[src/rtl/ls_pkg.sv]
// Shared definitions for the load/store sequencer:
// opcodes, size codes, state encoding and decode helpers.
package ls_pkg;

    localparam logic [5:0] OP_LB = 6'h20;
    localparam logic [5:0] OP_LH = 6'h21;
    localparam logic [5:0] OP_LW = 6'h23;
    localparam logic [5:0] OP_SB = 6'h28;
    localparam logic [5:0] OP_SH = 6'h29;
    localparam logic [5:0] OP_SW = 6'h2b;

    typedef enum logic [1:0] {
        SZ_WORD = 2'b00,
        SZ_HALF = 2'b01,
        SZ_BYTE = 2'b10
    } size_e;

    typedef enum logic [2:0] {
        S_IDLE    = 3'd0,
        S_RD_WAIT = 3'd1,
        S_RD_CAP  = 3'd2,
        S_WB      = 3'd3,
        S_WR_WAIT = 3'd4,
        S_DONE    = 3'd5,
        S_FAULT   = 3'd6
    } state_e;

    function automatic logic ls_supported(input logic [5:0] op);
        return op == OP_LB || op == OP_LH || op == OP_LW ||
               op == OP_SB || op == OP_SH || op == OP_SW;
    endfunction

    function automatic logic ls_is_load(input logic [5:0] op);
        return op == OP_LB || op == OP_LH || op == OP_LW;
    endfunction

    function automatic logic ls_misaligned(input logic [5:0] op,
                                           input logic [1:0] addr_lo);
        logic word;
        logic half;
        word = op == OP_LW || op == OP_SW;
        half = op == OP_LH || op == OP_SH;
        return (word && addr_lo != 2'b00) || (half && addr_lo[0]);
    endfunction

    function automatic size_e ls_size(input logic [5:0] op);
        if (op == OP_LB || op == OP_SB) return SZ_BYTE;
        if (op == OP_LH || op == OP_SH) return SZ_HALF;
        return SZ_WORD;
    endfunction

endpackage

[src/rtl/ls_wait_counter.sv]
// 4-bit memory wait-state down-counter; expired flags a zero count.
// Load wins over enable; the count saturates at zero.
module ls_wait_counter (
    input  logic       clk,
    input  logic       rst_n,
    input  logic       load,
    input  logic [3:0] load_val,
    input  logic       en,
    output logic       expired
);

    logic [3:0] cnt_q;
    logic [3:0] cnt_d;

    always_comb begin
        cnt_d = cnt_q;
        if (load) begin
            cnt_d = load_val;
        end else if (en && cnt_q != 4'd0) begin
            cnt_d = cnt_q - 4'd1;
        end
    end

    always_ff @(posedge clk or negedge rst_n) begin
        if (!rst_n) begin
            cnt_q <= 4'd0;
        end else begin
            cnt_q <= cnt_d;
        end
    end

    assign expired = cnt_q == 4'd0;

endmodule

[src/rtl/ls_sequencer.sv]
// Multicycle load/store sequencer for the MIPS datapath.
// Byte/half stores run as read-modify-write through the MDR.
module ls_sequencer
    import ls_pkg::*;
#(
    parameter int MEM_LAT = 3,
    parameter int OPC_W   = 6
) (
    input  logic             clk,
    input  logic             reset,
    input  logic             start,
    input  logic [OPC_W-1:0] opcode,
    input  logic [1:0]       addr_lo,
    output logic             busy,
    output logic             done,
    output logic             fault,
    output logic             mem_addr_sel,
    output logic             mem_wr,
    output logic             mdr_wr,
    output logic             reg_wr,
    output logic [1:0]       size,
    output logic [1:0]       offset
);

    state_e     state_q, state_d;
    logic       load_q, load_d;
    logic       busy_q, busy_d;
    logic       done_q, done_d;
    logic       fault_q, fault_d;
    logic       sel_q, sel_d;
    logic       mem_wr_q, mem_wr_d;
    logic       mdr_wr_q, mdr_wr_d;
    logic       reg_wr_q, reg_wr_d;
    logic [1:0] size_q, size_d;
    logic [1:0] offset_q, offset_d;
    logic       cnt_load;
    logic       cnt_en;
    logic       expired;
    logic [5:0] op;

    assign op = 6'(opcode);

    ls_wait_counter u_wait (
        .clk      (clk),
        .rst_n    (reset),
        .load     (cnt_load),
        .load_val (4'(MEM_LAT - 1)),
        .en       (cnt_en),
        .expired  (expired)
    );

    always_comb begin
        state_d = state_q;
        load_d  = load_q;
        cnt_en  = 1'b0;
        unique case (state_q)
            S_IDLE: begin
                if (start) begin
                    load_d = ls_is_load(op);
                    if (!ls_supported(op) || ls_misaligned(op, addr_lo))
                        state_d = S_FAULT;
                    else if (op == OP_SW)
                        state_d = S_WR_WAIT;
                    else
                        state_d = S_RD_WAIT;
                end
            end
            S_RD_WAIT: begin
                if (expired) state_d = S_RD_CAP;
                else         cnt_en  = 1'b1;
            end
            S_RD_CAP:  state_d = load_q ? S_WB : S_WR_WAIT;
            S_WB:      state_d = S_DONE;
            S_WR_WAIT: begin
                if (expired) state_d = S_DONE;
                else         cnt_en  = 1'b1;
            end
            S_DONE:    state_d = S_IDLE;
            S_FAULT:   state_d = S_IDLE;
            default:   state_d = S_IDLE;
        endcase
    end

    assign cnt_load = state_d != state_q &&
                      (state_d == S_RD_WAIT || state_d == S_WR_WAIT);

    // Outputs are decoded from the next state so they register with it.
    always_comb begin
        busy_d   = state_d != S_IDLE;
        done_d   = state_d == S_DONE || state_d == S_FAULT;
        fault_d  = state_d == S_FAULT;
        sel_d    = state_d == S_RD_WAIT || state_d == S_RD_CAP ||
                   state_d == S_WR_WAIT;
        mem_wr_d = state_d == S_WR_WAIT;
        mdr_wr_d = state_d == S_RD_CAP;
        reg_wr_d = state_d == S_WB;
        size_d   = size_q;
        offset_d = offset_q;
        if (state_d == S_IDLE) begin
            size_d   = 2'b00;
            offset_d = 2'b00;
        end else if (state_q == S_IDLE) begin
            size_d   = ls_size(op);
            offset_d = addr_lo;
        end
    end

    always_ff @(posedge clk or negedge reset) begin
        if (!reset) begin
            state_q  <= S_IDLE;
            load_q   <= 1'b0;
            busy_q   <= 1'b0;
            done_q   <= 1'b0;
            fault_q  <= 1'b0;
            sel_q    <= 1'b0;
            mem_wr_q <= 1'b0;
            mdr_wr_q <= 1'b0;
            reg_wr_q <= 1'b0;
            size_q   <= 2'b00;
            offset_q <= 2'b00;
        end else begin
            state_q  <= state_d;
            load_q   <= load_d;
            busy_q   <= busy_d;
            done_q   <= done_d;
            fault_q  <= fault_d;
            sel_q    <= sel_d;
            mem_wr_q <= mem_wr_d;
            mdr_wr_q <= mdr_wr_d;
            reg_wr_q <= reg_wr_d;
            size_q   <= size_d;
            offset_q <= offset_d;
        end
    end

    assign busy         = busy_q;
    assign done         = done_q;
    assign fault        = fault_q;
    assign mem_addr_sel = sel_q;
    assign mem_wr       = mem_wr_q;
    assign mdr_wr       = mdr_wr_q;
    assign reg_wr       = reg_wr_q;
    assign size         = size_q;
    assign offset       = offset_q;

endmodule
[config.mk]
export PLATFORM = ihp-sg13g2
export DESIGN_NAME = ls_sequencer
export DESIGN_NICKNAME = d
export VERILOG_FILES = /design/src/rtl/ls_pkg.sv /design/src/rtl/ls_wait_counter.sv /design/src/rtl/ls_sequencer.sv
export SDC_FILE = /design/constraint.sdc
export NUM_CORES = 1
export LEC_CHECK = 0
export BUFFER_PORTS_ARGS = -buffer_cell sg13g2_buf_4
export CELL_PAD_IN_SITES_DETAIL_PLACEMENT = 2
export CELL_PAD_IN_SITES_GLOBAL_PLACEMENT = 2
export CORE_MARGIN = 35
export CORE_UTILIZATION = 32
export DETAILED_ROUTE_END_ITERATION = 8
export PLACE_DENSITY = 0.84
export SKIP_LAST_GASP = 1
export SLEW_MARGIN = 25
export SYNTH_ARGS = -nofsm -noshare
export SYNTH_HDL_FRONTEND = slang
export SYNTH_SLANG_ARGS = --single-unit
[constraint.sdc]
create_clock -name clk -period 1.7 [get_ports clk]
set_clock_uncertainty 0.2 [all_clocks]
set_input_delay 0.51 -clock clk [delete_from_list [all_inputs] [get_ports clk]]
set_output_delay 0.51 -clock clk [all_outputs]
set_load 0.005 [all_outputs]
[ihp-sg13g2_excerpts/config.mk]
# From ihp-sg13g2/config.mk (excerpt)
# The design's config.mk overrides what is set with ?=.
export DONT_USE_CELLS += \
sg13g2_lgcp_1 \
sg13g2_sighold \
sg13g2_slgcp_1 \
sg13g2_dfrbp_2
export IO_PLACER_V ?= Metal2
export IO_PLACER_H ?= Metal3
export CORE_MARGIN ?= 17.5
export PLACE_DENSITY ?= 0.65
export MIN_ROUTING_LAYER    ?= Metal2
export MAX_ROUTING_LAYER    ?= Metal5
[ihp-sg13g2_excerpts/tech.lef]
# From ihp-sg13g2/lef/sg13g2_tech.lef (excerpt)
LAYER Metal2
  TYPE ROUTING ;
  DIRECTION VERTICAL ;
  PITCH 0.48 ;
  WIDTH 0.20 ;
END Metal2
LAYER Metal3
  TYPE ROUTING ;
  DIRECTION HORIZONTAL ;
  PITCH 0.42 ;
  WIDTH 0.20 ;
END Metal3
LAYER Metal4
  TYPE ROUTING ;
  DIRECTION VERTICAL ;
  PITCH 0.48 ;
  WIDTH 0.20 ;
END Metal4
LAYER Metal5
  TYPE ROUTING ;
  DIRECTION HORIZONTAL ;
  PITCH 0.42 ;
  WIDTH 0.20 ;
END Metal5
# From ihp-sg13g2/lef/sg13g2_stdcell.lef (excerpt)
SITE CoreSite
  CLASS CORE ;
  SIZE 0.48 BY 3.78 ;
END CoreSite
[ihp-sg13g2_excerpts/setRC.tcl]
# From ihp-sg13g2/setRC.tcl (excerpt)
# Resistance in kohm and capacitance in pF, per um of wire. Final timing uses extracted values instead.
set_layer_rc -layer Metal2 -resistance 2.53519E-03 -capacitance 1.69121E-04
set_layer_rc -layer Metal3 -resistance 1.54329E-03 -capacitance 1.82832E-04
set_layer_rc -layer Metal4 -resistance 6.31424E-04 -capacitance 1.66454E-04
set_layer_rc -layer Metal5 -resistance 6.84051E-04 -capacitance 8.57431E-05
set_wire_rc -signal -resistance 2.07259E-03 -capacitance 1.73072E-04
set_wire_rc -clock -resistance 2.48603E-03 -capacitance 1.44812E-04
[ihp-sg13g2_excerpts/cells.lib]
/* An excerpt, not the whole library; the values are those that the flow read. Cells: for some kinds
   of gate, the type with the most total area after synthesis (run 1). Some cells of the worst setup
   path after layout (run 1) are included. Some of that path's arcs have their delay table, in full.
   Where several tables fit an arc's edges, the slowest sets its delay; tables that set no delay on
   this path are left out. Other cells, attributes and tables are omitted. */
/* ihp-sg13g2/lib/sg13g2_stdcell_typ_1p20V_25C.lib */
library (sg13g2_stdcell_typ_1p20V_25C) {
  delay_model : table_lookup;
  capacitive_load_unit (1,pf);
  leakage_power_unit : "1pW";
  time_unit : "1ns";
  voltage_unit : "1V";
  nom_temperature : 25;
  nom_voltage : 1.2;
  operating_conditions (sg13g2_stdcell_typ_1p20V_25C) {
    process : 1;
    temperature : 25;
    voltage : 1.2;
  }
  lu_table_template (TIMING_DELAY_7x7ds1) {
    variable_1 : input_net_transition;
    variable_2 : total_output_net_capacitance;
  }
  cell (sg13g2_a21oi_1) {
    area : 9.072;
    cell_leakage_power : 114.477;
    pin (Y) {
      direction : "output";
      function : "!((A1*A2)+B1)";
      max_capacitance : 0.3;
    }
    pin (A1) {
      direction : "input";
      capacitance : 0.00301392;
    }
    pin (A2) {
      direction : "input";
      capacitance : 0.00304949;
    }
    pin (B1) {
      direction : "input";
      capacitance : 0.00287829;
    }
  }
  cell (sg13g2_buf_1) {
    area : 7.2576;
    pin (X) {
      direction : "output";
      function : "A";
      max_capacitance : 0.3;
      timing () {
        related_pin : "A";
        timing_sense : positive_unate;
        timing_type : combinational;
        cell_rise (TIMING_DELAY_7x7ds1) {
          index_1 ("0.0186, 0.0966, 0.174, 0.3294, 0.6408, 1.263, 2.5074");
          index_2 ("0.001, 0.0234, 0.039, 0.0648, 0.108, 0.18, 0.3");
          values ( \
            "0.0497009, 0.115315, 0.158891, 0.230819, 0.350969, 0.551218, 0.884669", \
            "0.0829743, 0.149228, 0.192875, 0.26469, 0.385024, 0.585176, 0.91895", \
            "0.103788, 0.170779, 0.214343, 0.286279, 0.406452, 0.606907, 0.940268", \
            "0.132908, 0.202704, 0.246186, 0.317797, 0.437829, 0.63809, 0.971759", \
            "0.172056, 0.249008, 0.292117, 0.363637, 0.483223, 0.683356, 1.01661", \
            "0.224761, 0.315172, 0.358203, 0.429152, 0.5489, 0.747993, 1.08054", \
            "0.295565, 0.406667, 0.45348, 0.525325, 0.64542, 0.845755, 1.1786" \
          );
        }
      }
    }
    pin (A) {
      direction : "input";
      capacitance : 0.00226339;
    }
  }
  cell (sg13g2_dfrbpq_1) {
    area : 48.9888;
    cell_leakage_power : 510.516;
    pin (Q) {
      direction : "output";
      function : "IQ";
      max_capacitance : 0.3;
    }
    pin (CLK) {
      direction : "input";
      capacitance : 0.00276968;
    }
    pin (D) {
      direction : "input";
      capacitance : 0.00141962;
    }
    pin (RESET_B) {
      direction : "input";
      capacitance : 0.00508666;
    }
    ff (IQ,IQN) {
      clear : "RESET_B'";
      clocked_on : "CLK";
      next_state : "D";
    }
  }
  cell (sg13g2_mux2_1) {
    area : 18.144;
    pin (X) {
      direction : "output";
      function : "(!S*A0)+(S*A1)";
      max_capacitance : 0.3;
      timing () {
        related_pin : "A1";
        timing_sense : positive_unate;
        timing_type : combinational;
        cell_fall (TIMING_DELAY_7x7ds1) {
          index_1 ("0.0186, 0.0966, 0.174, 0.3294, 0.6408, 1.263, 2.5074");
          index_2 ("0.001, 0.0234, 0.039, 0.0648, 0.108, 0.18, 0.3");
          values ( \
            "0.0969935, 0.171768, 0.209285, 0.267736, 0.364094, 0.52397, 0.790293", \
            "0.128675, 0.204437, 0.242149, 0.300674, 0.397011, 0.557194, 0.823168", \
            "0.152699, 0.230586, 0.268573, 0.327502, 0.423945, 0.58401, 0.850178", \
            "0.188545, 0.271794, 0.310339, 0.370033, 0.467021, 0.627078, 0.893433", \
            "0.239042, 0.332715, 0.372456, 0.432614, 0.529993, 0.690466, 0.957403", \
            "0.306832, 0.41617, 0.459313, 0.521213, 0.618894, 0.779639, 1.04617", \
            "0.400154, 0.532625, 0.581955, 0.649399, 0.748703, 0.910653, 1.17651" \
          );
        }
      }
    }
    pin (A0) {
      direction : "input";
      capacitance : 0.00278055;
    }
    pin (A1) {
      direction : "input";
      capacitance : 0.00288461;
    }
    pin (S) {
      direction : "input";
      capacitance : 0.00505031;
    }
  }
  cell (sg13g2_nand2b_1) {
    area : 9.072;
    cell_leakage_power : 128.618;
    pin (Y) {
      direction : "output";
      function : "!(!A_N*B)";
      max_capacitance : 0.3;
    }
    pin (A_N) {
      direction : "input";
      capacitance : 0.00224218;
    }
    pin (B) {
      direction : "input";
      capacitance : 0.00302537;
    }
  }
  cell (sg13g2_xor2_1) {
    area : 14.5152;
    pin (X) {
      direction : "output";
      function : "(A^B)";
      max_capacitance : 0.3;
      timing () {
        related_pin : "A";
        timing_sense : positive_unate;
        timing_type : combinational;
        when : "!B";
        cell_rise (TIMING_DELAY_7x7ds1) {
          index_1 ("0.0186, 0.0966, 0.174, 0.3294, 0.6408, 1.263, 2.5074");
          index_2 ("0.001, 0.0234, 0.039, 0.0648, 0.108, 0.18, 0.3");
          values ( \
            "0.0718354, 0.20564, 0.296091, 0.445045, 0.694123, 1.10901, 1.8009", \
            "0.108702, 0.241829, 0.332504, 0.481608, 0.731002, 1.14627, 1.83807", \
            "0.133612, 0.266107, 0.356604, 0.505868, 0.755481, 1.17018, 1.86198", \
            "0.170334, 0.302101, 0.392365, 0.541445, 0.790967, 1.2063, 1.8977", \
            "0.222817, 0.356297, 0.446345, 0.594935, 0.844276, 1.25952, 1.95092", \
            "0.293503, 0.432867, 0.521934, 0.669898, 0.91868, 1.33356, 2.0253", \
            "0.387629, 0.541088, 0.629822, 0.776436, 1.02483, 1.43892, 2.13028" \
          );
        }
      }
    }
    pin (A) {
      direction : "input";
      capacitance : 0.00574527;
    }
    pin (B) {
      direction : "input";
      capacitance : 0.00513561;
    }
  }
}
* Word-level counts from Yosys, hierarchy flattened
Index checks and enable logic that the tools add are counted.
Storage, ports and cells: output and inout bits 11, logic and storage cells 85, bits in registers 19
Cells by class: mux-type cells 26, reductions and logical operators 29, eq/ne operators 17, add/sub/neg operators 1
Operators with widths (count):
- 6-bit == test, second input constant | 6
- 3-bit two-way mux | 6
- 2-bit two-way mux | 8
- 3-bit case mux with 5 select lines | 1
- 1-bit logical OR | 14
- 3-bit by 2-bit == test with 1-bit output, second input constant | 4
- 3-bit == test, second input constant | 4
- 1-bit two-way mux | 9
- 4-bit two-way mux | 2
- 3-bit by 1-bit == test with 1-bit output, second input constant | 2
- 3-bit zero test | 2
- 2-bit nonzero test | 3
- 1-bit logical AND | 4
- 4-bit zero test | 1
- 4-bit nonzero test | 1
- 4-bit by 1-bit subtractor with 4-bit output, second input constant | 1
- 3-bit != test | 1
- 3-bit nonzero test | 1
- 2-bit AND reduction | 1
- 2-bit OR reduction | 1
- 1-bit zero test | 1

* Longest topological paths before layout
Gate-level depths: netlist (run 1).
word-level depth 20, depth in mapped cells 8, depth with buffers taken out 7

* Hierarchy
Synthesis (run 1) repeated with hierarchy kept, for this count alone.
Second synthesis, totals: cell total of the unflattened synthesis 113, area total of the unflattened synthesis 1901.3 um^2
Modules (own cells, without submodules):
- ls_sequencer | cells each 89, seq. area each 734.8 um^2, instances 1, area each 1498.5 um^2
- ls_wait_counter | cells each 24, seq. area each 196.0 um^2, instances 1, area each 402.8 um^2

* Worst setup path before layout (run 1)
OpenSTA, ideal clock, no wires.
kind input port to flip-flop, start in opcode[2], end reg u_wait.cnt_q[0], cell stages on the path 8, library setup time 0.118 ns, arrival time 1.369 ns, path slack 0.013 ns, path through nand2b_1 > nor3_1 > a21oi_1 > or2_1 > buf_8 > xnor2_1 > nor3_2 > mux2_1
On the way: cells in the longest elaborated chain, start to end 15, elaborated cells on any way between the ends 29, classes of those cells eq/ne (9); mux (5); reduce/logical (15)
RTL lines:
- start: declaration | RTL line ls_sequencer.sv:12 | input logic [OPC_W-1:0] opcode,
- 6-bit == test, on equally long branches | RTL line ls_pkg.sv:29, ls_pkg.sv:42
- 1-bit logical OR (3 in series) | RTL line ls_pkg.sv:29 | return op == OP_LB || op == OP_LH || op == OP_LW ||
- 1-bit logical OR (2 in series) | RTL line ls_pkg.sv:30 | op == OP_SB || op == OP_SH || op == OP_SW;
- 1-bit zero test | RTL line ls_sequencer.sv:60 | if (!ls_supported(op) || ls_misaligned(op, addr_lo))
- 1-bit logical OR | RTL line ls_sequencer.sv:60
- 3-bit two-way mux * | RTL line ls_sequencer.sv:60
- 3-bit two-way mux * | RTL line ls_sequencer.sv:58 | if (start) begin
- 3-bit case mux with 5 select lines * | RTL line ls_sequencer.sv:56 | unique case (state_q)
- via state_d[2] | RTL line ls_sequencer.sv:25 | state_e state_q, state_d;
- 3-bit by 1-bit == test with 1-bit output or 3-bit == test (tied branches) | RTL line ls_sequencer.sv:85 | (state_d == S_RD_WAIT || state_d == S_WR_WAIT);
- 1-bit logical OR | RTL line ls_sequencer.sv:85
- 1-bit logical AND * | RTL line ls_sequencer.sv:84 | assign cnt_load = state_d != state_q &&
- 4-bit two-way mux or 2-bit nonzero test (tied branches)
- end signal: assignment | RTL line ls_wait_counter.sv:28 | cnt_q <= cnt_d;
- end: declaration | RTL line ls_wait_counter.sv:12 | logic [3:0] cnt_q;
The timed path passes the listed nets; every way through them passes the cells marked *. A chain may end at the register's enable or synchronous reset.

* Worst setup path after layout (run 1)
start in opcode[2], end reg u_wait.cnt_q[0]
On the way: cells in the longest elaborated chain, start to end 15, elaborated cells on any way between the ends 29, classes of those cells eq/ne (9); mux (5); reduce/logical (15)
RTL lines (RTL line):
- 6-bit == test, on equally long branches | ls_pkg.sv:29, ls_pkg.sv:42
- 1-bit logical OR (3 in series) | ls_pkg.sv:29
- 1-bit logical OR (2 in series) | ls_pkg.sv:30
- 1-bit zero test | ls_sequencer.sv:60
- 1-bit logical OR | ls_sequencer.sv:60
- 3-bit two-way mux * | ls_sequencer.sv:60
- 3-bit two-way mux * | ls_sequencer.sv:58
- 3-bit case mux with 5 select lines * | ls_sequencer.sv:56
- 3-bit by 1-bit == test with 1-bit output or 3-bit == test (tied branches) | ls_sequencer.sv:85
- 1-bit logical OR | ls_sequencer.sv:85
- 1-bit logical AND * | ls_sequencer.sv:84
- 4-bit two-way mux or 2-bit nonzero test (tied branches)
Mark *: on every way between the ends. The rest lies on a longest branch, timed or not.

* The excerpt's cells in the synthesized netlist (run 1)
Instances and area:
- dfrbpq_1 | count 19, area of all instances 930.8 um^2
- nand2b_1 | count 10, area of all instances 90.7 um^2
- a21oi_1 | count 8, area of all instances 72.6 um^2
- mux2_1 | count 2, area of all instances 36.3 um^2
- xor2_1 | count 1, area of all instances 14.5 um^2
- types not in the excerpt (23) | count 62, area of all instances 667.7 um^2
- all cells | count 102, area of all instances 1812.6 um^2

* Slew, load and delay along the final worst setup path (run 1)
Extracted parasitics: loads include the wires, and delays are computed at the effective capacitance, not at the whole load.
Launch: kind input port to flip-flop, input arrival 0.5100 ns
Arcs:
- buf_4 | timing arc A to X, edge in and out fall to fall, input wire delay 0.0001 ns, input slew 0.0002 ns, load capacitance 0.0026 pF, arc delay 0.0547 ns
- nand2b_2 | timing arc A_N to Y, edge in and out fall to fall, input wire delay 0.0000 ns, input slew 0.0169 ns, load capacitance 0.0164 pF, arc delay 0.1183 ns
- nor3_2 | timing arc B to Y, edge in and out fall to rise, input wire delay 0.0001 ns, input slew 0.0614 ns, load capacitance 0.0087 pF, arc delay 0.1130 ns
- nand3b_1 | timing arc B to Y, edge in and out rise to fall, input wire delay 0.0000 ns, input slew 0.0914 ns, load capacitance 0.0098 pF, arc delay 0.1362 ns
- nand3_1 | timing arc C to Y, edge in and out fall to rise, input wire delay 0.0001 ns, input slew 0.1089 ns, load capacitance 0.0137 pF, arc delay 0.1103 ns
- buf_1 | timing arc A to X, edge in and out rise to rise, input wire delay 0.0001 ns, input slew 0.0860 ns, load capacitance 0.0064 pF, arc delay 0.0944 ns
- xor2_1 | timing arc A to X, edge in and out rise to rise, input wire delay 0.0000 ns, input slew 0.0372 ns, load capacitance 0.0164 pF, arc delay 0.1721 ns
- nand2_1 | timing arc B to Y, edge in and out rise to fall, input wire delay 0.0002 ns, input slew 0.1578 ns, load capacitance 0.0093 pF, arc delay 0.1150 ns
- mux2_1 | timing arc A1 to X, edge in and out fall to fall, input wire delay 0.0001 ns, input slew 0.0774 ns, load capacitance 0.0044 pF, arc delay 0.1322 ns
End of the path: arrival time 1.5571 ns, required time 1.5747 ns, path slack 0.0176 ns

==> results of run 1 <==
-- worst reg2reg max path, stage by stage (launching register included) --
cell	delay, ns
sg13g2_dfrbpq_1	0.25
sg13g2_nor2b_1	0.28
sg13g2_nand2b_1	0.10
sg13g2_o21ai_1	0.05
sg13g2_or2_1	0.16
sg13g2_xor2_1	0.20
sg13g2_nand2_1	0.12
sg13g2_mux2_1	0.13
-- per-stage QoR --
stage | setup slack, ns | utilization [%]
floorplan | 0.0126 | -
global placement | -0.124 | 40.9
detailed placement | -0.198 | 40.9
CTS | 0.0162 | 42.5
global route | -0.0281 | 43.7
finish | 0.0176 | 43.7
-- synth_stat cells (all sizes together) --
cell,number,share of area (%)
a221oi,2,1.6
nor4,5,3.6
mux2,2,2.0
dfrbpq,19,51
nor3,6,4.2
nand3b,2,1.4
nand2b,10,5.0
o21ai,6,3.0
and2,2,1.0
nor2b,5,2.5
xor2,1,0.80
nand3,2,1.0
buf,3,3.1
nand2,5,2.0
or3,2,1.4
nand4,1,0.60
a21oi,9,4.8
or4,1,0.80
or2,4,2.0
a21o,4,2.8
xnor2,2,1.6
inv,4,1.2
nor2,5,2.2
-- per-layer routing --
metal,part of all wire [%],vias up
Metal1,-,467
Metal2,63,435
Metal3,37,2
Metal4,0.088,0
Metal5,0,-
-- kinds of logic (layout without fill, tap and decap cells) --
family / Yosys count / in the layout
mux: 2 / 2
compound gates: 21 / 21
xor+xnor: 3 / 3
flops: 19 / 19
simple gates: 50 / 50
buf+inv: 7 / 54
-- power groups by stage --
| stage | clock [mW] | combinational [mW] | sequential [mW] |
|---|---|---|---|
| floorplan | 0 | 0.555 | 0.894 |
| global placement | 0 | 0.765 | 0.910 |
| detailed placement | 0 | 0.806 | 0.916 |
| CTS | 0.220 | 0.828 | 0.915 |
| global route | 0.238 | 0.940 | 0.927 |
| finish | 0.211 | 0.852 | 0.913 |
-- path summary, 6_finish.rpt --
check | from | to | cells past startpoint
worst max register to register | state_q[1]$_DFF_PN0_ | u_wait.cnt_q[0]$_DFFE_PN0P_ | 7
worst max-delay path | opcode[2] | u_wait.cnt_q[0]$_DFFE_PN0P_ | 9
max in group asynchronous | reset | mdr_wr$_DFF_PN0_ | 2
worst min-delay path | offset[0]$_DFFE_PN0P_ | offset[0]$_DFFE_PN0P_ | 2
worst min register to register | offset[0]$_DFFE_PN0P_ | offset[0]$_DFFE_PN0P_ | 2
min in group asynchronous | reset | done$_DFF_PN0_ | 1
-- final cells by class --
class,count,area (um^2),share of cell area (%)
multi-input combinational,76,846,36.0
inverter,4,21.8,0.927
timing repair buffer,44,474,20.2
clock buffer,5,72.6,3.09
clock inverter,1,5.44,0.232
sequential,19,931,39.6
-- state kept, by name, indices dropped and copies added, names as in the netlist, 2 cells and up --
| signal | count |
|---|---|
| size | 2 |
| offset | 2 |
| state_q | 3 |
| u_wait.cnt_q | 4 |
-- timing repair --
action	CTS	global route
resized for setup	0	6
setup buffers	1	3
setup endpoints to repair	1	9
pin swaps	1	5
==> summary.log, run 1 <==
INFO  power_and_ir_drop post_route_total_power=1.98mW
INFO  layout         layout-area-overhead-vs-synth=29.6%
INFO  detailed_routing first_pass_iters=4
INFO  clocking       cts-buffers-inserted=5
INFO  power_and_ir_drop static-leakage-power=199nW
INFO  global_route   globalRoutemetal2Util=8.60%
INFO  setup_path     cp_data_required_time=1.57ns
INFO  floorplanning  nWellTaps=0
INFO  global_route   grt_start_max_net_pins=9
INFO  setup_path     critical_path_arrival=1.56ns
INFO  synthesis      synthesis.area=0.00181mm^2
INFO  detailed_routing detail_route.drc_violations=0
INFO  synthesis      synth_compound_area_share=12.2%
INFO  place          gp_routability_congestion=0.481
INFO  sta            finalCritPeriodShare=99.0%
INFO  clocking       cts_tree=built
INFO  detailed_routing metal4_length=4um
INFO  detailed_routing viasPerCell=6.07
INFO  detailed_routing routedWlPerCell=30.5um
INFO  sta            worst_slew_margin_rel=88.3%
INFO  setup_path     critical_path.n_buffers_inverters=2
INFO  setup_path     worstSetupEndpointType=register
INFO  floorplanning  core.rowCount=19
INFO  setup_path     cp_top_family=simple AND/OR/NAND/NOR gates
INFO  synthesis      post_synthesis_share_of_cell_area_spent_on_xor_and_xnor_gates=2.40%
INFO  power_and_ir_drop clock_power_share=10.7%
INFO  detailed_routing route.final.wire_length=4550um
INFO  power_and_ir_drop power.internal=1.35mW
INFO  global_route   grt-busiest-layer=Metal2
INFO  clocking       cts_buffer_depth=2
INFO  floorplanning  design.portCount=22
INFO  sta            setup_total_negative_slack=0ns
INFO  setup_path     timing.critical_path.slowest_cell_delay=0.17ns
INFO  clocking       cts.htree.levels=2
INFO  clocking       postCtsHoldBufs=0
INFO  detailed_routing metal2_length=2880um
INFO  run_status     status=finished, final reports clean
INFO  setup_path     critPathLaunchType=primary input
INFO  floorplanning  core=0.00538mm^2
INFO  floorplanning  initial_utilization=33.7%
INFO  synthesis      yosys-mux-area-fraction=2.00%
INFO  floorplanning  floorplan.die_area=0.0211mm^2
INFO  setup_path     path_cells=buf_4 -> nand2b_2 -> nor3_2 -> nand3b_1 -> nand3_1 -> buf_1 -> xor2_1 -> nand2_1 -> mux2_1
INFO  synthesis      synthCells=102
INFO  floorplanning  die_x=145um
INFO  synthesis      synth_comb_area_leader=simple AND/OR/NAND/NOR gates
INFO  global_route   grt.overflow.total=0
INFO  synthesis      number_of_distinct_library_cells_after_synthesis=28
INFO  clocking       clock-sinks=19
INFO  clocking       clkTransAtPathRegs=0.04ns
INFO  synthesis      yosys_register_bits=19
INFO  layout         finalInstanceArea=0.00235mm^2
INFO  sta            maxClockFrequency=0.594GHz
INFO  layout         finish.cell_count_without_fillers=149
INFO  power_and_ir_drop peakVddDrop=0.00437V
INFO  clocking       clk-insertion-delay-late=0.19ns
INFO  detailed_routing route.antenna.remaining_nets=0
INFO  detailed_routing vias=904
INFO  layout         mostFrequentLayoutCells=sg13g2_buf_4, sg13g2_buf_1, sg13g2_dfrbpq_1
INFO  power_and_ir_drop netSwitchingFraction=31.5%
INFO  power_and_ir_drop power.net_switching=0.623mW
INFO  sta            post-route-min-period=1.68ns
INFO  detailed_routing first_iter_violations=34
INFO  clocking       cts_root_buffer=sg13g2_buf_4
INFO  layout         post_route_cells_drive_above_1_share=26.2%
INFO  place          area_after_detailed_placement=0.00220mm^2
INFO  power_and_ir_drop power.combinational.fraction=43.1%
INFO  setup_path     timing.critical_path.slowest_stage_cell=sg13g2_xor2_1
INFO  sta            setup-violations-final=0
INFO  setup_path     rrSetupSlack=0.10ns
INFO  global_route   grt_metal4_use=0%
INFO  place          buffer_ports.inserted=21
INFO  place          placed_cells_incl_taps=139
INFO  run            max_cap_violations=0
INFO  global_route   grt_pass1_vias=980
INFO  global_route   grt_first_pass_wirelength=6940um
INFO  power_and_ir_drop p_seq_share=46.2%
INFO  sta            report.final.slew_viol_count=0
INFO  global_route   grt_antenna_before_repair=0
INFO  layout         count_of_antenna_diodes_in_the_layout=0
INFO  synthesis      syn-mean-instance-area=17.8um^2
INFO  global_route   grt_util_all_layers=2.96%
INFO  layout         final_common_cell=sg13g2_buf_4
INFO  global_route   grt_use_metal3=3.76%
INFO  setup_path     path_class=in -> reg
INFO  sta            least_margin_pin_slew=0.294ns
INFO  layout         fill_cell_instance_count_of_the_final_layout=363
INFO  synthesis      post_synth_and_or_nand_nor_area_fraction=27.7%
INFO  synthesis      seq_area_frac_synth=51.4%
INFO  place          half_perimeter_wire_length_of_the_detailed_placement_result=3480um
INFO  detailed_routing wl_metal3=1670um
INFO  setup_path     timing.critical_path.fanout_max=4
INFO  power_and_ir_drop p_per_area=841mW/mm^2
INFO  sta            drv_fanout=0
INFO  min_path       min-delay-path-class=reg -> reg
INFO  floorplanning  chipHeight=145um
INFO  layout         design.final.nets=161
INFO  sta            fin_hold_ws=0.103ns
INFO  sta            hold_violations=0
INFO  synthesis      synthesis.nets=113
INFO  synthesis      synth_warn=1
(Power assumes the default switching activity.)
==> inputs of run 2 (changes only) <==
==> constraint.sdc (replaced) <==
create_clock -name clk -period 1.5 [get_ports clk]
set_clock_uncertainty 0.2 [all_clocks]
set_input_delay 0.45 -clock clk [delete_from_list [all_inputs] [get_ports clk]]
set_output_delay 0.45 -clock clk [all_outputs]
set_load 0.005 [all_outputs]
==> run 2 against run 1 <==
Effect of this change: combinational power up 33%; non-clock buffer count up 12; clock power up 14%; hold slack worse by 0.013 ns; the run now ends with negative setup slack unresolved; critical endpoint is now size[1]$_DFFE_PN0P_; clock-buffer cell count unchanged.
==> summary.log, run 2 (same netlist as run 1, synthesis figures left out) <==
INFO  run_status     status=finished with violations [was finished, final reports clean]
INFO  run_status     violations=negative setup slack
INFO  sta            hold_violations=0 [unchanged]
INFO  global_route   grt_util_all_layers=2.99% [was 2.96%]
INFO  layout         final_common_cell=sg13g2_buf_1 [was sg13g2_buf_4]
INFO  sta            postLayoutSetupSlackWorst=-0.170ns [was 0.0176 ns]
INFO  global_route   grt_start_max_net_pins=9 [unchanged]
INFO  run            max_cap_violations=0 [unchanged]
INFO  sta            worst_slew_margin_rel=88.8% [was 88.3%]
INFO  sta            post-route-min-period=1.67ns
INFO  floorplanning  nWellTaps=0 [unchanged]
INFO  power_and_ir_drop netSwitchingFraction=32.8% [was 31.5%]
INFO  global_route   grt_first_pass_wirelength=7120um [was 6940 um]
INFO  layout         final_core_utilization=47.0% [was 43.7%]
INFO  place          placed_cells_incl_taps=146 [was 139]
INFO  clocking       cts_tree=built [unchanged]
INFO  clocking       clock-sinks=19 [unchanged]
INFO  power_and_ir_drop clock_power_share=9.9% [was 10.7%]
INFO  clocking       clkTransAtPathRegs=0.04ns [about the same]
INFO  sta            report.final.slew_viol_count=0 [unchanged]
INFO  min_path       holdPathStages=2 [unchanged]
INFO  layout         layout-area-overhead-vs-synth=39.4% [was 29.6%]
INFO  sta            setup-violations-final=10 [was 0]
INFO  layout         post_route_cells_drive_above_1_share=33.5% [was 26.2%]
INFO  layout         largest_register=u_wait.cnt_q [unchanged]
INFO  layout         count_of_antenna_diodes_in_the_layout=0 [unchanged]
INFO  global_route   grt_antenna_before_repair=0 [unchanged]
INFO  sta            finalCritPeriodShare=111%
INFO  setup_path     worstSetupEndpointType=register [unchanged]
INFO  setup_path     timing.critical_path.fanout_max=5 [was 4]
INFO  detailed_routing route.final.wire_length=5170um [was 4550 um]
INFO  power_and_ir_drop p_per_area=954mW/mm^2 [was 841 mW/mm^2]
INFO  setup_path     worst_r2r_startpoint=u_wait.cnt_q[0]$_DFFE_PN0P_ [was state_q[1]$_DFF_PN0_]
INFO  setup_path     rr_worst_depth=8 [was 7]
INFO  global_route   grt_pass1_vias=995 [was 980]
INFO  power_and_ir_drop power.net_switching=0.790mW [was 0.623 mW]
INFO  floorplanning  floorplan.die_area=0.0211mm^2 [unchanged]
INFO  power_and_ir_drop post_route_total_power=2.41mW [was 1.98 mW]
INFO  setup_path     timing.critical_path.slowest_cell_delay=0.22ns [was 0.17 ns]
INFO  layout         biggest_regs=u_wait.cnt_q: 4 flops, state_q: 3 flops [unchanged]
INFO  sta            setup_repair_after_global_routing_missed_its_margin=yes
INFO  clocking       postCtsHoldBufs=0 [unchanged]
INFO  setup_path     crit_path_frequent_cell=sg13g2_nor3_2
INFO  setup_path     critical_path_arrival=1.54ns [was 1.56 ns]
INFO  layout         largest_register_ff_count=4 [unchanged]
INFO  min_path       min-delay-path-class=reg -> reg [unchanged]
INFO  min_path       min-delay-start=offset[0]$_DFFE_PN0P_ [unchanged]
INFO  setup_path     timing.critical_path.slowest_stage_cell=sg13g2_dfrbpq_1 [was sg13g2_xor2_1]
INFO  floorplanning  die_x=145um [unchanged]
INFO  detailed_routing routedWlPerCell=32.1um [was 30.5 um]
INFO  floorplanning  core.rowCount=19 [unchanged]
INFO  min_path       timing.hold.worst_endpoint=offset[0]$_DFFE_PN0P_ [unchanged]
INFO  detailed_routing viasPerCell=5.98 [was 6.07]
INFO  sta            maxClockFrequency=0.599GHz
INFO  detailed_routing first_iter_violations=18 [was 34]
INFO  layout         mostFrequentLayoutCells=sg13g2_buf_1, sg13g2_buf_4, sg13g2_dfrbpq_1 [was sg13g2_buf_4, sg13g2_buf_1, sg13g2_dfrbpq_1]
INFO  detailed_routing first_pass_iters=4 [unchanged]
INFO  clocking       cts.htree.levels=2 [unchanged]
INFO  power_and_ir_drop power.internal=1.62mW [was 1.35 mW]
INFO  clocking       cts-buffers-inserted=5 [unchanged]
INFO  sta            fin_hold_ws=0.0897ns [was 0.103 ns]
INFO  place          half_perimeter_wire_length_of_the_detailed_placement_result=3720um [was 3480 um]
INFO  floorplanning  chipHeight=145um [unchanged]
INFO  power_and_ir_drop static-leakage-power=191nW [was 199 nW]
INFO  setup_path     worst_r2r_endpoint=size[1]$_DFFE_PN0P_ [was u_wait.cnt_q[0]$_DFFE_PN0P_]
INFO  setup_path     path_class=reg -> reg [was in -> reg]
INFO  setup_path     critical_path.n_buffers_inverters=1 [was 2]
INFO  layout         design.final.nets=173 [was 161]
INFO  setup_path     critPathLaunchType=register [was primary input]
INFO  power_and_ir_drop p_seq_share=43.0% [was 46.2%]
INFO  layout         finish.cell_count_without_fillers=161 [was 149]
INFO  detailed_routing route.antenna.remaining_nets=0 [unchanged]
INFO  setup_path     rrSetupSlack=-0.17ns [was 0.10 ns]
INFO  place          dp_worst_setup_slack=-0.322ns [was -0.198 ns]
INFO  place          gp_routability_congestion=0.484 [was 0.481]
INFO  setup_path     cp_data_required_time=1.37ns [was 1.57 ns]
INFO  sta            least_margin_pin_slew=0.282ns [was 0.294 ns]
INFO  power_and_ir_drop peakVddDrop=0.00421V [was 0.00437 V]
INFO  sta            drv_fanout=0 [unchanged]
INFO  clocking       cts_root_buffer=sg13g2_buf_4 [unchanged]
INFO  floorplanning  core=0.00538mm^2 [unchanged]
INFO  setup_path     path_cells=nor3_2 -> a21oi_2 -> nor2_1 -> nand3_1 -> buf_2 -> nor3_2 -> nor4_1 -> mux2_1 [was buf_4 -> nand2b_2 -> nor3_2 -> nand3b_1 -> nand3_1 -> buf_1 -> xor2_1 -> nand2_1 -> mux2_1]
INFO  place          buffer_ports.inserted=21 [unchanged]
INFO  detailed_routing vias=962 [was 904]
INFO  global_route   grt.overflow.total=0 [unchanged]
INFO  power_and_ir_drop power.combinational.fraction=47.0% [was 43.1%]
INFO  clocking       clk-insertion-delay-late=0.19ns [about the same]
INFO  floorplanning  initial_utilization=33.7% [unchanged]
INFO  floorplanning  design.portCount=22 [unchanged]
INFO  clocking       cts_buffer_depth=2 [unchanged]
INFO  setup_path     cp_top_family=simple AND/OR/NAND/NOR gates [unchanged]
INFO  detailed_routing detail_route.drc_violations=0 [unchanged]
## run 2: worst max path at each step
stage / from / end / slack, ns / depth (start not counted)
final: u_wait.cnt_q[0]$_DFFE_PN0P_ / size[1]$_DFFE_PN0P_ / -0.17 / 8
after floorplan: opcode[2] / u_wait.cnt_q[0]$_DFFE_PN0P_ / -0.10 / 7
after global placement: opcode[2] / u_wait.cnt_q[1]$_DFFE_PN0P_ / -0.29 / 8
after detailed placement: opcode[2] / u_wait.cnt_q[1]$_DFFE_PN0P_ / -0.32 / 8
after global routing: u_wait.cnt_q[0]$_DFFE_PN0P_ / offset[1]$_DFFE_PN0P_ / -0.26 / 8
after CTS: opcode[2] / u_wait.cnt_q[1]$_DFFE_PN0P_ / -0.12 / 8
## run 2: what timing repair did
action	4_1_cts	5_1_grt
pin swaps	4	14
gates resized for setup	1	18
endpoints found under the setup margin	10	11
endpoints found under the hold margin	0	0
setup buffers	5	5
## run 2: power by group through the flow
stage	Combinational (mW)	Clock, mW	Sequential [mW]
after CTS	1.02	0.246	1.03
after global placement	0.908	0	1.02
after global routing	1.24	0.269	1.05
after detailed placement	0.962	0	1.03
after floorplan	0.632	0	1.01
final	1.13	0.240	1.04
## run 2: per-stage QoR
step                      area [um^2]  TNS [ns]
after floorplan                  1830    -0.606
after CTS                        2400    -0.941
after global routing             2530     -2.11
after global placement           2270     -2.41
final                            2530     -1.26
after detailed placement         2270     -2.76
## run 2: cell type report
cell class / instances / area (um^2)
clock buffer: 5 / 72.6
clock inverter: 1 / 5.44
fill: 347 / 2850
inverter: 4 / 23.6
multi-input combinational: 76 / 885
sequential: 19 / 938
timing repair buffer: 56 / 602
## run 2: layer usage
metal	wire, um	global-route usage [%]	up-vias
Metal5	0	0	-
Metal4	28	0	0
Metal3	1850	3.84	4
Metal2	3280	8.66	461
Metal1	-	-	497
## run 2: worst register-to-register path, stage delays in order, from the launching register on
cell             delay [ns]
sg13g2_dfrbpq_1        0.22
sg13g2_nor3_2          0.16
sg13g2_a21oi_2         0.12
sg13g2_nor2_1          0.11
sg13g2_nand3_1         0.20
sg13g2_buf_2           0.15
sg13g2_nor3_2          0.19
sg13g2_nor4_1          0.09
sg13g2_mux2_1          0.12
